## config.mk

```make
export PLATFORM = ihp-sg13g2
export DESIGN_NAME = sv_uart_tx_arbiter
export DESIGN_NICKNAME = d
export VERILOG_FILES = /design/src/rtl/sv_uart_tx_arbiter.sv
export SDC_FILE = /design/constraint.sdc
export NUM_CORES = 1
export LEC_CHECK = 0
export BUFFER_PORTS_ARGS = -buffer_cell sg13g2_buf_2
export CORE_UTILIZATION = 33
export CTS_BUF_LIST = sg13g2_buf_8
export DETAILED_ROUTE_END_ITERATION = 8
export PLACE_DENSITY = 0.71
export SLEW_MARGIN = 40
export SYNTH_ARGS = -nofsm -noshare
export SYNTH_HDL_FRONTEND = slang
export SYNTH_SLANG_ARGS = --single-unit
```

## constraint.sdc

```tcl
create_clock -name iclk -period 3.56 [get_ports iclk]
set_clock_uncertainty 0.05 [all_clocks]
set_input_delay 0.178 -clock iclk [delete_from_list [all_inputs] [get_ports iclk]]
set_output_delay 0.178 -clock iclk [all_outputs]
set_load 0.05 [all_outputs]
```

## src/rtl/sv_uart_tx_arbiter.sv

```systemverilog
// Round-robin arbiter sharing one UART TX stream port among N_REQ requesters.
// Grants are held for a whole packet, followed by a programmable idle gap.
module sv_uart_tx_arbiter #(
   parameter int DATA_WIDTH = 24,
   parameter int N_REQ      = 4
) (
   input  logic                        iclk,
   input  logic                        irst,
   input  logic [N_REQ*DATA_WIDTH-1:0] s_axis_tdata,
   input  logic [N_REQ-1:0]            s_axis_tvalid,
   input  logic [N_REQ-1:0]            s_axis_tlast,
   output logic [N_REQ-1:0]            s_axis_tready,
   output logic [DATA_WIDTH-1:0]       m_axis_tdata,
   output logic                        m_axis_tvalid,
   input  logic                        m_axis_tready,
   input  logic [15:0]                 igap,
   output logic [N_REQ-1:0]            ogrant,
   output logic                        obusy
);

   localparam int IW = (N_REQ > 1) ? $clog2(N_REQ) : 1;

   if (N_REQ < 2 || N_REQ > 16) begin : g_bad_nreq
      $error("sv_uart_tx_arbiter: N_REQ must be in 2..16");
   end
   if (DATA_WIDTH % 8 != 0) begin : g_bad_width
      $error("sv_uart_tx_arbiter: DATA_WIDTH must be a multiple of 8");
   end

   typedef enum logic [1:0] {
      S_IDLE,
      S_GRANT,
      S_GAP
   } state_t;

   state_t           r_state;
   state_t           w_state_nxt;
   logic [N_REQ-1:0] r_grant;
   logic [N_REQ-1:0] w_grant_nxt;
   logic [IW-1:0]    r_last;
   logic [IW-1:0]    w_last_nxt;
   logic [15:0]      r_gap;
   logic [15:0]      w_gap_nxt;
   logic             r_busy;

   logic             w_req_found;
   logic [IW-1:0]    w_req_idx;
   logic [IW:0]      w_sum;
   logic             w_tlast;
   logic             w_fire;

   // Search starts one past the last winner and wraps around
   always_comb begin
      w_req_found = 1'b0;
      w_req_idx   = r_last;
      w_sum       = '0;
      for (int k = 1; k <= N_REQ; k++) begin
         w_sum = {1'b0, r_last} + (IW+1)'(k);
         if (w_sum >= (IW+1)'(N_REQ)) begin
            w_sum = w_sum - (IW+1)'(N_REQ);
         end
         if (!w_req_found && s_axis_tvalid[w_sum[IW-1:0]]) begin
            w_req_found = 1'b1;
            w_req_idx   = w_sum[IW-1:0];
         end
      end
   end

   always_comb begin
      m_axis_tdata  = '0;
      m_axis_tvalid = 1'b0;
      s_axis_tready = '0;
      w_tlast       = 1'b0;
      if (r_state == S_GRANT) begin
         for (int i = 0; i < N_REQ; i++) begin
            if (r_grant[i]) begin
               m_axis_tdata     = s_axis_tdata[i*DATA_WIDTH +: DATA_WIDTH];
               m_axis_tvalid    = s_axis_tvalid[i];
               w_tlast          = s_axis_tlast[i];
               s_axis_tready[i] = m_axis_tready;
            end
         end
      end
   end

   assign w_fire = m_axis_tvalid & m_axis_tready;

   always_comb begin
      w_state_nxt = r_state;
      w_grant_nxt = r_grant;
      w_last_nxt  = r_last;
      w_gap_nxt   = r_gap;
      unique case (r_state)
         S_IDLE: begin
            if (w_req_found) begin
               w_state_nxt            = S_GRANT;
               w_grant_nxt            = '0;
               w_grant_nxt[w_req_idx] = 1'b1;
               w_last_nxt             = w_req_idx;
            end
         end
         S_GRANT: begin
            if (w_fire && w_tlast) begin
               w_grant_nxt = '0;
               if (igap == 16'd0) begin
                  w_state_nxt = S_IDLE;
               end else begin
                  w_state_nxt = S_GAP;
                  w_gap_nxt   = igap;
               end
            end
         end
         S_GAP: begin
            w_gap_nxt = r_gap - 16'd1;
            if (r_gap <= 16'd1) begin
               w_state_nxt = S_IDLE;
               w_gap_nxt   = '0;
            end
         end
         default: begin
            w_state_nxt = S_IDLE;
            w_grant_nxt = '0;
         end
      endcase
   end

   always_ff @(posedge iclk) begin
      if (irst) begin
         r_state <= S_IDLE;
         r_grant <= '0;
         r_last  <= IW'(N_REQ - 1);
         r_gap   <= '0;
         r_busy  <= 1'b0;
      end else begin
         r_state <= w_state_nxt;
         r_grant <= w_grant_nxt;
         r_last  <= w_last_nxt;
         r_gap   <= w_gap_nxt;
         r_busy  <= (w_state_nxt != S_IDLE);
      end
   end

   assign ogrant = r_grant;
   assign obusy  = r_busy;

endmodule
```

==> metrics.md, run 1 <==
| Metric | Value |
|---|---|
| Outcome | `finished, final reports clean` |
| Share of layout cells above drive strength 1 | `29.9%` |
| CP max stage cell | `dfrbpq_1` |
| Maximum VDD drop | `1340 uV` |
| Post-CTS Resized | `0` |
| Sequential share of power | `48.8%` |
| Commonest non-fill, non-tap cell in the layout | `buf_2` |
| Seq/Total Area, Yosys | `28.0%` |
| Routed WL per cell | `24.6 um` |
| Pint | `0.000596 W` |
| Rel. slew slack | `86.5%` |
| Max incr delay on CP | `0.25 ns` |
| RSZ-0062 raised after global routing | `false` |
| Design Area, Final | `0.00611 mm^2` |
| Vias in the first global route | `3178` |
| Multi-input combinational cell area | `0.00284 mm^2` |
| Crit-path max FO | `7` |
| Placed Area | `0.00598 mm^2` |
| Cells after DPL | `541` |
| Antenna Violating Nets Remaining | `0` |
| Crit path time final | `1.79 ns` |
| Worst-Margin Slew | `0.338 ns` |
| Net Switching | `0.000219 W` |
| Startpoint Class | `flip-flop` |
| Initial antenna violation count | `0` |
| Final net count | `671` |
| Top cells by area, synth | `dfrbpq_1 (28%), nor2_1 (11%), a221oi_1 (9.0%)` |
| Power share of the combinational group | `29.8%` |
| Drt first pass iters | `4` |
| Post-DR vias/cell | `5.79` |
| Post-synth top area cell | `dfrbpq_1` |
| DRT iter0 DRCs | `204` |
| Grt total ovfl | `0` |
| Sw frac | `26.8%` |
| CTS Sinks | `25` |
| Critical path origin | `ogrant[3]$_SDFFE_PP0P_` |
| Largest net degree at the start of global routing | `9` |
| H-tree levels | `2` |
| Setup_tns | `0 ns` |
| Setup crit end | `m_axis_tdata[17]` |
| Initial Util | `33.6%` |
| Port bufs | `156` |
| Fmax | `560 MHz` |
| Netlist Area Pre-Place | `0.00437 mm^2` |
| Clock share of power | `21.3%` |
| Worst-path clk slew | `0.03 ns` |
| Reg2Reg Setup Slack | `1.89 ns` |
| Fin cells | `549` |
| Detailed-route via count | `3178` |
| WL final | `13.5 mm` |
| Core box area | `0.0130 mm^2` |
| Num ports | `157` |
| Crit share post-route | `50.2%` |
| Pwr Density | `133 mW/mm^2` |
| Crit path cell chain | `buf_1, buf_1, buf_1, buf_1, buf_1, a21oi_1, nor2_1, buf_2` |
| Simple-gate area share of the yosys netlist | `37.7%` |
| Die H | `150 um` |
| Avg Inst Size Synth | `12.4 um^2` |
| Most frequent cells in the layout | `buf_2 (156), nor2_1 (65), a21oi_1 (41)` |
| Smallest setup slack after layout | `1.77 ns` |
| Pre-CTS WS | `1.89 ns` |
| Most frequent CP cell | `buf_1` |
| # DRC | `0` |
| GR Util All Layers | `7.72%` |
| Setup bufs post-CTS | `0` |
| Top Family by Delay on Critical Path | `buffers and inverters` |
| Cts bufs inserted | `5` |
| Top cell type's share of synthesized area | `28.0%` |
| Post-synthesis xor/xnor area fraction | `0.332%` |
| WP buf/inv | `6` |
| Synth-to-Final Area Change | `39.7%` |
| Die area | `0.0225 mm^2` |
| Die Width | `150 um` |
| Diodes inserted | `0` |
| CTS Hold Buffers Added | `0` |
| Rows | `30` |
| Reg-to-Reg Start | `r_state[1]$_SDFF_PP0_` |
| Yosys cell types | `30` |
| Hold Path Class | `primary input to flip-flop` |
| Yosys warnings | `1` |
| Mapped Cells | `354` |
| Cell count of the worst reg-to-reg path | `8` |
| Reg2reg end | `r_gap[9]$_SDFFE_PP0P_` |
| Post-synthesis mux area share | `3.32%` |
| Synthesized flop and latch total | `25` |
| Max-cap violations | `0` |
| CP Capture Type | `primary output` |
| Compound-Gate Fraction of Synth Area | `23.7%` |
| Setup CP Type | `flip-flop to primary output` |
| FF/Latch Area | `0.00122 mm^2` |
| Worst-Skew Late Latency | `0.14 ns` |
| Crit path required time | `3.33 ns` |
| Max-fanout violation count | `0` |
| Post-DP HPWL | `11.6 mm` |
| CTS tree | `built` |
| Tap cells | `0` |
| CTS root buffer | `buf_8` |
| WP depth | `8` |
| Worst Path Arrival | `1.56 ns` |
| Fillers | `829` |
| First-pass GRT wire length | `20.1 mm` |
| Clk buf depth | `2` |
| Largest family of logic cells by synthesized area | `simple AND/OR/NAND/NOR gates` |
| Gpl congestion | `0.486` |
| Fin. max-slew vios | `0` |
| Number of hold violations in the final report | `0` |
| Final setup vio count | `0` |
| Total leakage power | `459 nW` |
==> through the flow <==
| step | utilization, % | hold slack [ns] | total power (W) |
|---|---|---|---|
| global route | 47.0 | 0.165 | 0.000855 |
| CTS | 47.0 | 0.164 | 0.000819 |
| detailed placement | 45.9 | 0.255 | 0.000643 |
| floorplan | - | 0.226 | 0.000550 |
| global placement | 45.9 | 0.254 | 0.000639 |
| finish | 47.0 | 0.169 | 0.000815 |
==> layer usage <==
layer	track usage [%]	routed length [um]	up-vias
Metal1	-	-	1669
Metal2	19.6	6870	1426
Metal3	12.1	6160	83
Metal4	0	455	0
Metal5	0	0	-
==> power by group through the flow <==
stage          combinational, W  sequential (W)  clock (W)
2_1_floorplan          0.000144        0.000406          0
3_3_place_gp           0.000238        0.000401          0
3_5_place_dp           0.000241        0.000402          0
4_1_cts                0.000242        0.000398   0.000179
5_1_grt                0.000265        0.000399   0.000191
6_report               0.000243        0.000398   0.000174
==> cell usage after synthesis <==
| cell | instances |
|---|---|
| o21ai_1 | 14 |
| nand4_1 | 2 |
| nand3b_1 | 7 |
| a21oi_2 | 1 |
| dfrbpq_1 | 25 |
| nor3_1 | 34 |
| mux2_1 | 8 |
| buf_2 | 3 |
| a21oi_1 | 41 |
| xnor2_1 | 1 |
| nor2b_1 | 9 |
| or3_1 | 3 |
| and4_1 | 2 |
| tiehi | 1 |
| nand2_1 | 14 |
| nor2_1 | 65 |
| buf_8 | 2 |
| buf_1 | 21 |
| nand3_1 | 15 |
| a21o_1 | 6 |
| a221oi_1 | 27 |
| inv_1 | 13 |
| nand2b_1 | 10 |
| or4_1 | 6 |
| nand2_2 | 1 |
| and2_1 | 6 |
| nor3_2 | 1 |
| or2_1 | 4 |
| nor4_1 | 7 |
| a22oi_1 | 5 |
==> how the worst min path moves through the flow <==
| stage | startpoint | to | slack (ns) | depth (start not counted) |
|---|---|---|---|---|
| global route | igap[6] | r_gap[6]$_SDFFE_PP0P_ | 0.16 | 3 |
| floorplan | r_gap[7]$_SDFFE_PP0P_ | r_gap[7]$_SDFFE_PP0P_ | 0.23 | 2 |
| CTS | igap[6] | r_gap[6]$_SDFFE_PP0P_ | 0.16 | 3 |
| detailed placement | r_gap[7]$_SDFFE_PP0P_ | r_gap[7]$_SDFFE_PP0P_ | 0.26 | 2 |
| finish | igap[6] | r_gap[6]$_SDFFE_PP0P_ | 0.17 | 3 |
| global placement | r_gap[5]$_SDFFE_PP0P_ | r_gap[5]$_SDFFE_PP0P_ | 0.25 | 2 |
==> worst reg2reg max path, stage delays in order (launching register included) <==
cell      delay (ns)
dfrbpq_1        0.21
nand2b_1        0.20
a221oi_1        0.15
and4_1          0.25
buf_1           0.21
nand2_2         0.11
buf_1           0.17
nand3_1         0.08
nand4_1         0.10
==> registers in the layout, summed over array words and instances, names as in the netlist <==
register / count
r_last: 2
obusy: 1
r_state: 2
r_gap: 16
ogrant: 4
==> layout make-up <==
class	count	share of cell area, %
clock inverter	3	0.267
inverter	13	1.16
sequential	25	20.0
clock buffer	5	1.93
timing repair buffer	189	27.1
multi-input combinational	289	46.6
tie	25	2.97
==> kinds of logic after synthesis <==
kind of cell	after synthesis
AND/OR/NAND/NOR	186
AO/OA/AOI/OAI	94
buffers and inverters	39
flip-flops	25
multiplexers	8
XOR/XNOR	1
other	1
No activity file was read; power rests on OpenSTA's default activity.
==> run 2, diff against run 1 <==
Settings changed: ABC_AREA set to 1.
Clock period 3.56 ns to 1.6 ns, I/O delays scaled along.
==> run 2 against run 1 <==
Global-route usage rose by 0.21 points. Sequential power rose to 2.8 times the previous value. First-iteration DRC count increased by 31%. Final cell count is 22% higher. Combinational power increased to 12 times the previous value. Sequential share of layout area shrank 2.1 points. Die area increased by 13%. Area after synthesis rose by 17%. Critical endpoint is now m_axis_tdata[21]. Largest cell class unchanged. Highest routed layer unchanged.
==> metrics.md, run 2 <==
| Metric | Value |
|---|---|
| RSZ-0062 raised after global routing | `false` |
| Share of layout cells above drive strength 1 | `29.7% (-0.17 points)` |
| H-tree levels | `2 (unchanged)` |
| Die H | `159 um (+6.1%)` |
| Mapped Cells | `470 (+33%)` |
| First-pass GRT wire length | `23.8 mm (+18%)` |
| Cts bufs inserted | `5 (unchanged)` |
| Yosys cell types | `28 (-6.7%)` |
| Total leakage power | `540 nW (+17%)` |
| Initial antenna violation count | `0 (unchanged)` |
| Reg-to-Reg Start | `r_gap[4]$_SDFFE_PP0P_` |
| Crit path cell chain | `inv_2, nor2_2, buf_1, buf_1, buf_2, o21ai_1, a21oi_1, buf_2` |
| Max-fanout violation count | `0 (unchanged)` |
| Crit path time final | `1.44 ns` |
| Seq/Total Area, Yosys | `24.0% (-4.0 points)` |
| Largest Register | `r_gap` |
| Rows | `32 (+6.7%)` |
| Final setup vio count | `0 (unchanged)` |
| Pwr Density | `633 mW/mm^2 (+370%)` |
| Rel. slew slack | `89.3% (+2.8 points)` |
| Commonest non-fill, non-tap cell in the layout | `buf_2` |
| Most frequent cells in the layout | `buf_2 (159), nand2_1 (110), o21ai_1 (62)` |
| Setup_tns | `0 ns (unchanged)` |
| Largest net degree at the start of global routing | `9 (unchanged)` |
| Yosys warnings | `1 (unchanged)` |
| Most numerous cell in the Yosys netlist | `nand2_1` |
| Core box area | `0.0150 mm^2 (+15%)` |
| Crit-path max FO | `8 (+1)` |
| Initial Util | `34.1% (+0.45 points)` |
| Startpoint Class | `flip-flop` |
| Synth-to-Final Area Change | `33.7%` |
| Vias in the first global route | `3842 (+21%)` |
| Worst-Skew Late Latency | `0.14 ns (about the same)` |
| Grt total ovfl | `0 (unchanged)` |
| Max FFs per register | `16 (unchanged)` |
| Drt first pass iters | `4 (unchanged)` |
| Top cell type's share of synthesized area | `24.0% (-4.0 points)` |
| Routed WL per cell | `22.9 um (-6.6%)` |
| Crit path required time | `1.47 ns (-1.86 ns)` |
| Post-synth top area cell | `dfrbpq_1` |
| Core Util, Final | `45.5% (-1.4 points)` |
| CTS root buffer | `buf_8` |
| Hold worst-path end | `r_state[0]$_SDFF_PP0_` |
| Post-DR vias/cell | `5.52 (-4.7%)` |
| Fin. max-slew vios | `0 (unchanged)` |
| Worst-path clk slew | `0.03 ns (about the same)` |
| Die area | `0.0254 mm^2 (+13%)` |
| # DRC | `0 (unchanged)` |
| Top post-synthesis cells by count | `nand2_1 (110), o21ai_1 (62), a21oi_1 (61)` |
| Netlist Area Pre-Place | `0.00510 mm^2 (+17%)` |
| Detailed-route via count | `3696 (+16%)` |
| Die Width | `159 um (+6.1%)` |
| DRT iter0 DRCs | `267 (+31%)` |
| Cell count of the worst reg-to-reg path | `8 (unchanged)` |
| Hold Path Class | `primary input to flip-flop` |
| Hold_sp | `irst` |
| Hold Path Depth | `2 (-1)` |
| Maximum VDD drop | `16600 uV (+1100%)` |
| Number of hold violations in the final report | `0 (unchanged)` |
| Fillers | `982 (+18%)` |
| Worst Path Arrival | `1.31 ns (-0.25 ns)` |
| Num ports | `157 (unchanged)` |
| GR Util All Layers | `7.93% (+0.21 points)` |
| CTS Sinks | `25 (unchanged)` |
| Reg2Reg Setup Slack | `0.21 ns (-1.68 ns)` |
| Gpl congestion | `0.633 (+30%)` |
| Post-DP HPWL | `13.5 mm (+16%)` |
| Clk buf depth | `2 (unchanged)` |
| Max-cap violations | `0 (unchanged)` |
| Port bufs | `156 (unchanged)` |
| Top cells by area, synth | `dfrbpq_1 (24%), nand2_1 (16%), o21ai_1 (11%)` |
| Crit share post-route | `89.9%` |
| Reg2reg end | `r_gap[1]$_SDFFE_PP0P_` |
| CTS tree | `built` |
| Diodes inserted | `0 (unchanged)` |
| Most used DFF post-synth | `dfrbpq_1` |
| Setup bufs post-CTS | `0 (unchanged)` |
| WL final | `15.4 mm (+14%)` |
| Avg Inst Size Synth | `10.9 um^2 (-12%)` |
| Max incr delay on CP | `0.24 ns (about the same)` |
| Antenna Violating Nets Remaining | `0 (unchanged)` |
| Outcome | `finished, final reports clean` |
| CP Capture Type | `primary output` |
| Final net count | `792 (+18%)` |
| Fmax | `695 MHz` |
| Setup CP Type | `flip-flop to primary output` |
| CP max stage cell | `dfrbpq_1` |
| Synthesized flop and latch total | `25 (unchanged)` |
| Worst-Margin Slew | `0.268 ns (-0.0702 ns)` |
| Tap cells | `0 (unchanged)` |
-- run 2: changes by cell type in the layout (fill, tap and decap cells not counted), sizes merged, moves of 19 or more --
cell    before  now
inv         16   41
nor3        35   16
nand2       15  116
a221oi      27    0
o21ai       14   62
a21oi       42   65
-- run 2: layout make-up --
type                            count  area, um^2  share of cell area (%)
Clock buffer                        5         118                    1.73
Multi-Input combinational cell    377        3340                    48.9
Timing Repair Buffer              197        1720                    25.2
Inverter                           38         227                    3.32
Clock inverter                      3        16.3                   0.239
Sequential cell                    25        1220                    18.0
Tie cell                           25         181                    2.66
-- run 2: logic make-up after synthesis --
kind of cell / after synthesis / share of synthesized area [%]
simple gates: 232 / 38.0
compound gates: 137 / 25.1
other cells: 1 / 0.142
flops: 25 / 24.0
buf+inv: 67 / 10.5
xor+xnor: 8 / 2.28
-- run 2: stage by stage --
stage / power, W / worst slack, ns / std cells / hold slack [ns] / area, um^2
after global placement: 0.00385 / 0.234 / 662 / 0.207 / 6690
after CTS: 0.00431 / 0.119 / 670 / 0.0539 / 6820
after floorplan: 0.00321 / 0.0551 / 494 / 0.0887 / 5280
after global routing: 0.00465 / 0.0335 / 670 / 0.0649 / 6820
final: 0.00432 / 0.161 / 670 / 0.0580 / 6820
after detailed placement: 0.00390 / 0.242 / 662 / 0.209 / 6690
-- run 2: worst max path at each step --
stage | startpoint | end | slack [ns] | cells past startpoint
6_report | r_state[0]$_SDFF_PP0_ | m_axis_tdata[21] | 0.16 | 8
5_1_grt | ogrant[0]$_SDFFE_PP0P_ | m_axis_tdata[23] | 0.03 | 9
4_1_cts | r_state[0]$_SDFF_PP0_ | m_axis_tdata[21] | 0.12 | 8
3_5_place_dp | ogrant[1]$_SDFFE_PP0P_ | r_gap[8]$_SDFFE_PP0P_ | 0.24 | 11
3_3_place_gp | r_gap[4]$_SDFFE_PP0P_ | r_gap[2]$_SDFFE_PP0P_ | 0.23 | 8
2_1_floorplan | ogrant[1]$_SDFFE_PP0P_ | r_gap[1]$_SDFFE_PP0P_ | 0.06 | 13
-- run 2: power by group --
part | switching [W] | internal [W]
sequential | 0.0000914 | 0.00103
combinational | 0.00188 | 0.000931
clock | 0.000152 | 0.000236
total | 0.00212 | 0.00220
-- run 2: metal layers --
layer | global-route usage, % | share of wire (%) | wire, um
Metal4 | 0 | 3.0 | 463
Metal3 | 14.7 | 53 | 8220
Metal5 | 0 | 0 | 0
Metal2 | 17.2 | 44 | 6690
-- run 2: what timing repair did --
item | CTS | global route
gates resized for setup | 0 | 1
hold endpoints to repair | 0 | 0
setup endpoints to repair | 0 | 1
hold buffers | 0 | 0
-- run 2: critical path, delay by kind of cell, from the launching register on --
kind / cells / cell delay [ns]
buffers and inverters: 5 / 0.69
flip-flops: 1 / 0.24
AND/OR/NAND/NOR: 1 / 0.06
AO/OA/AOI/OAI: 2 / 0.16
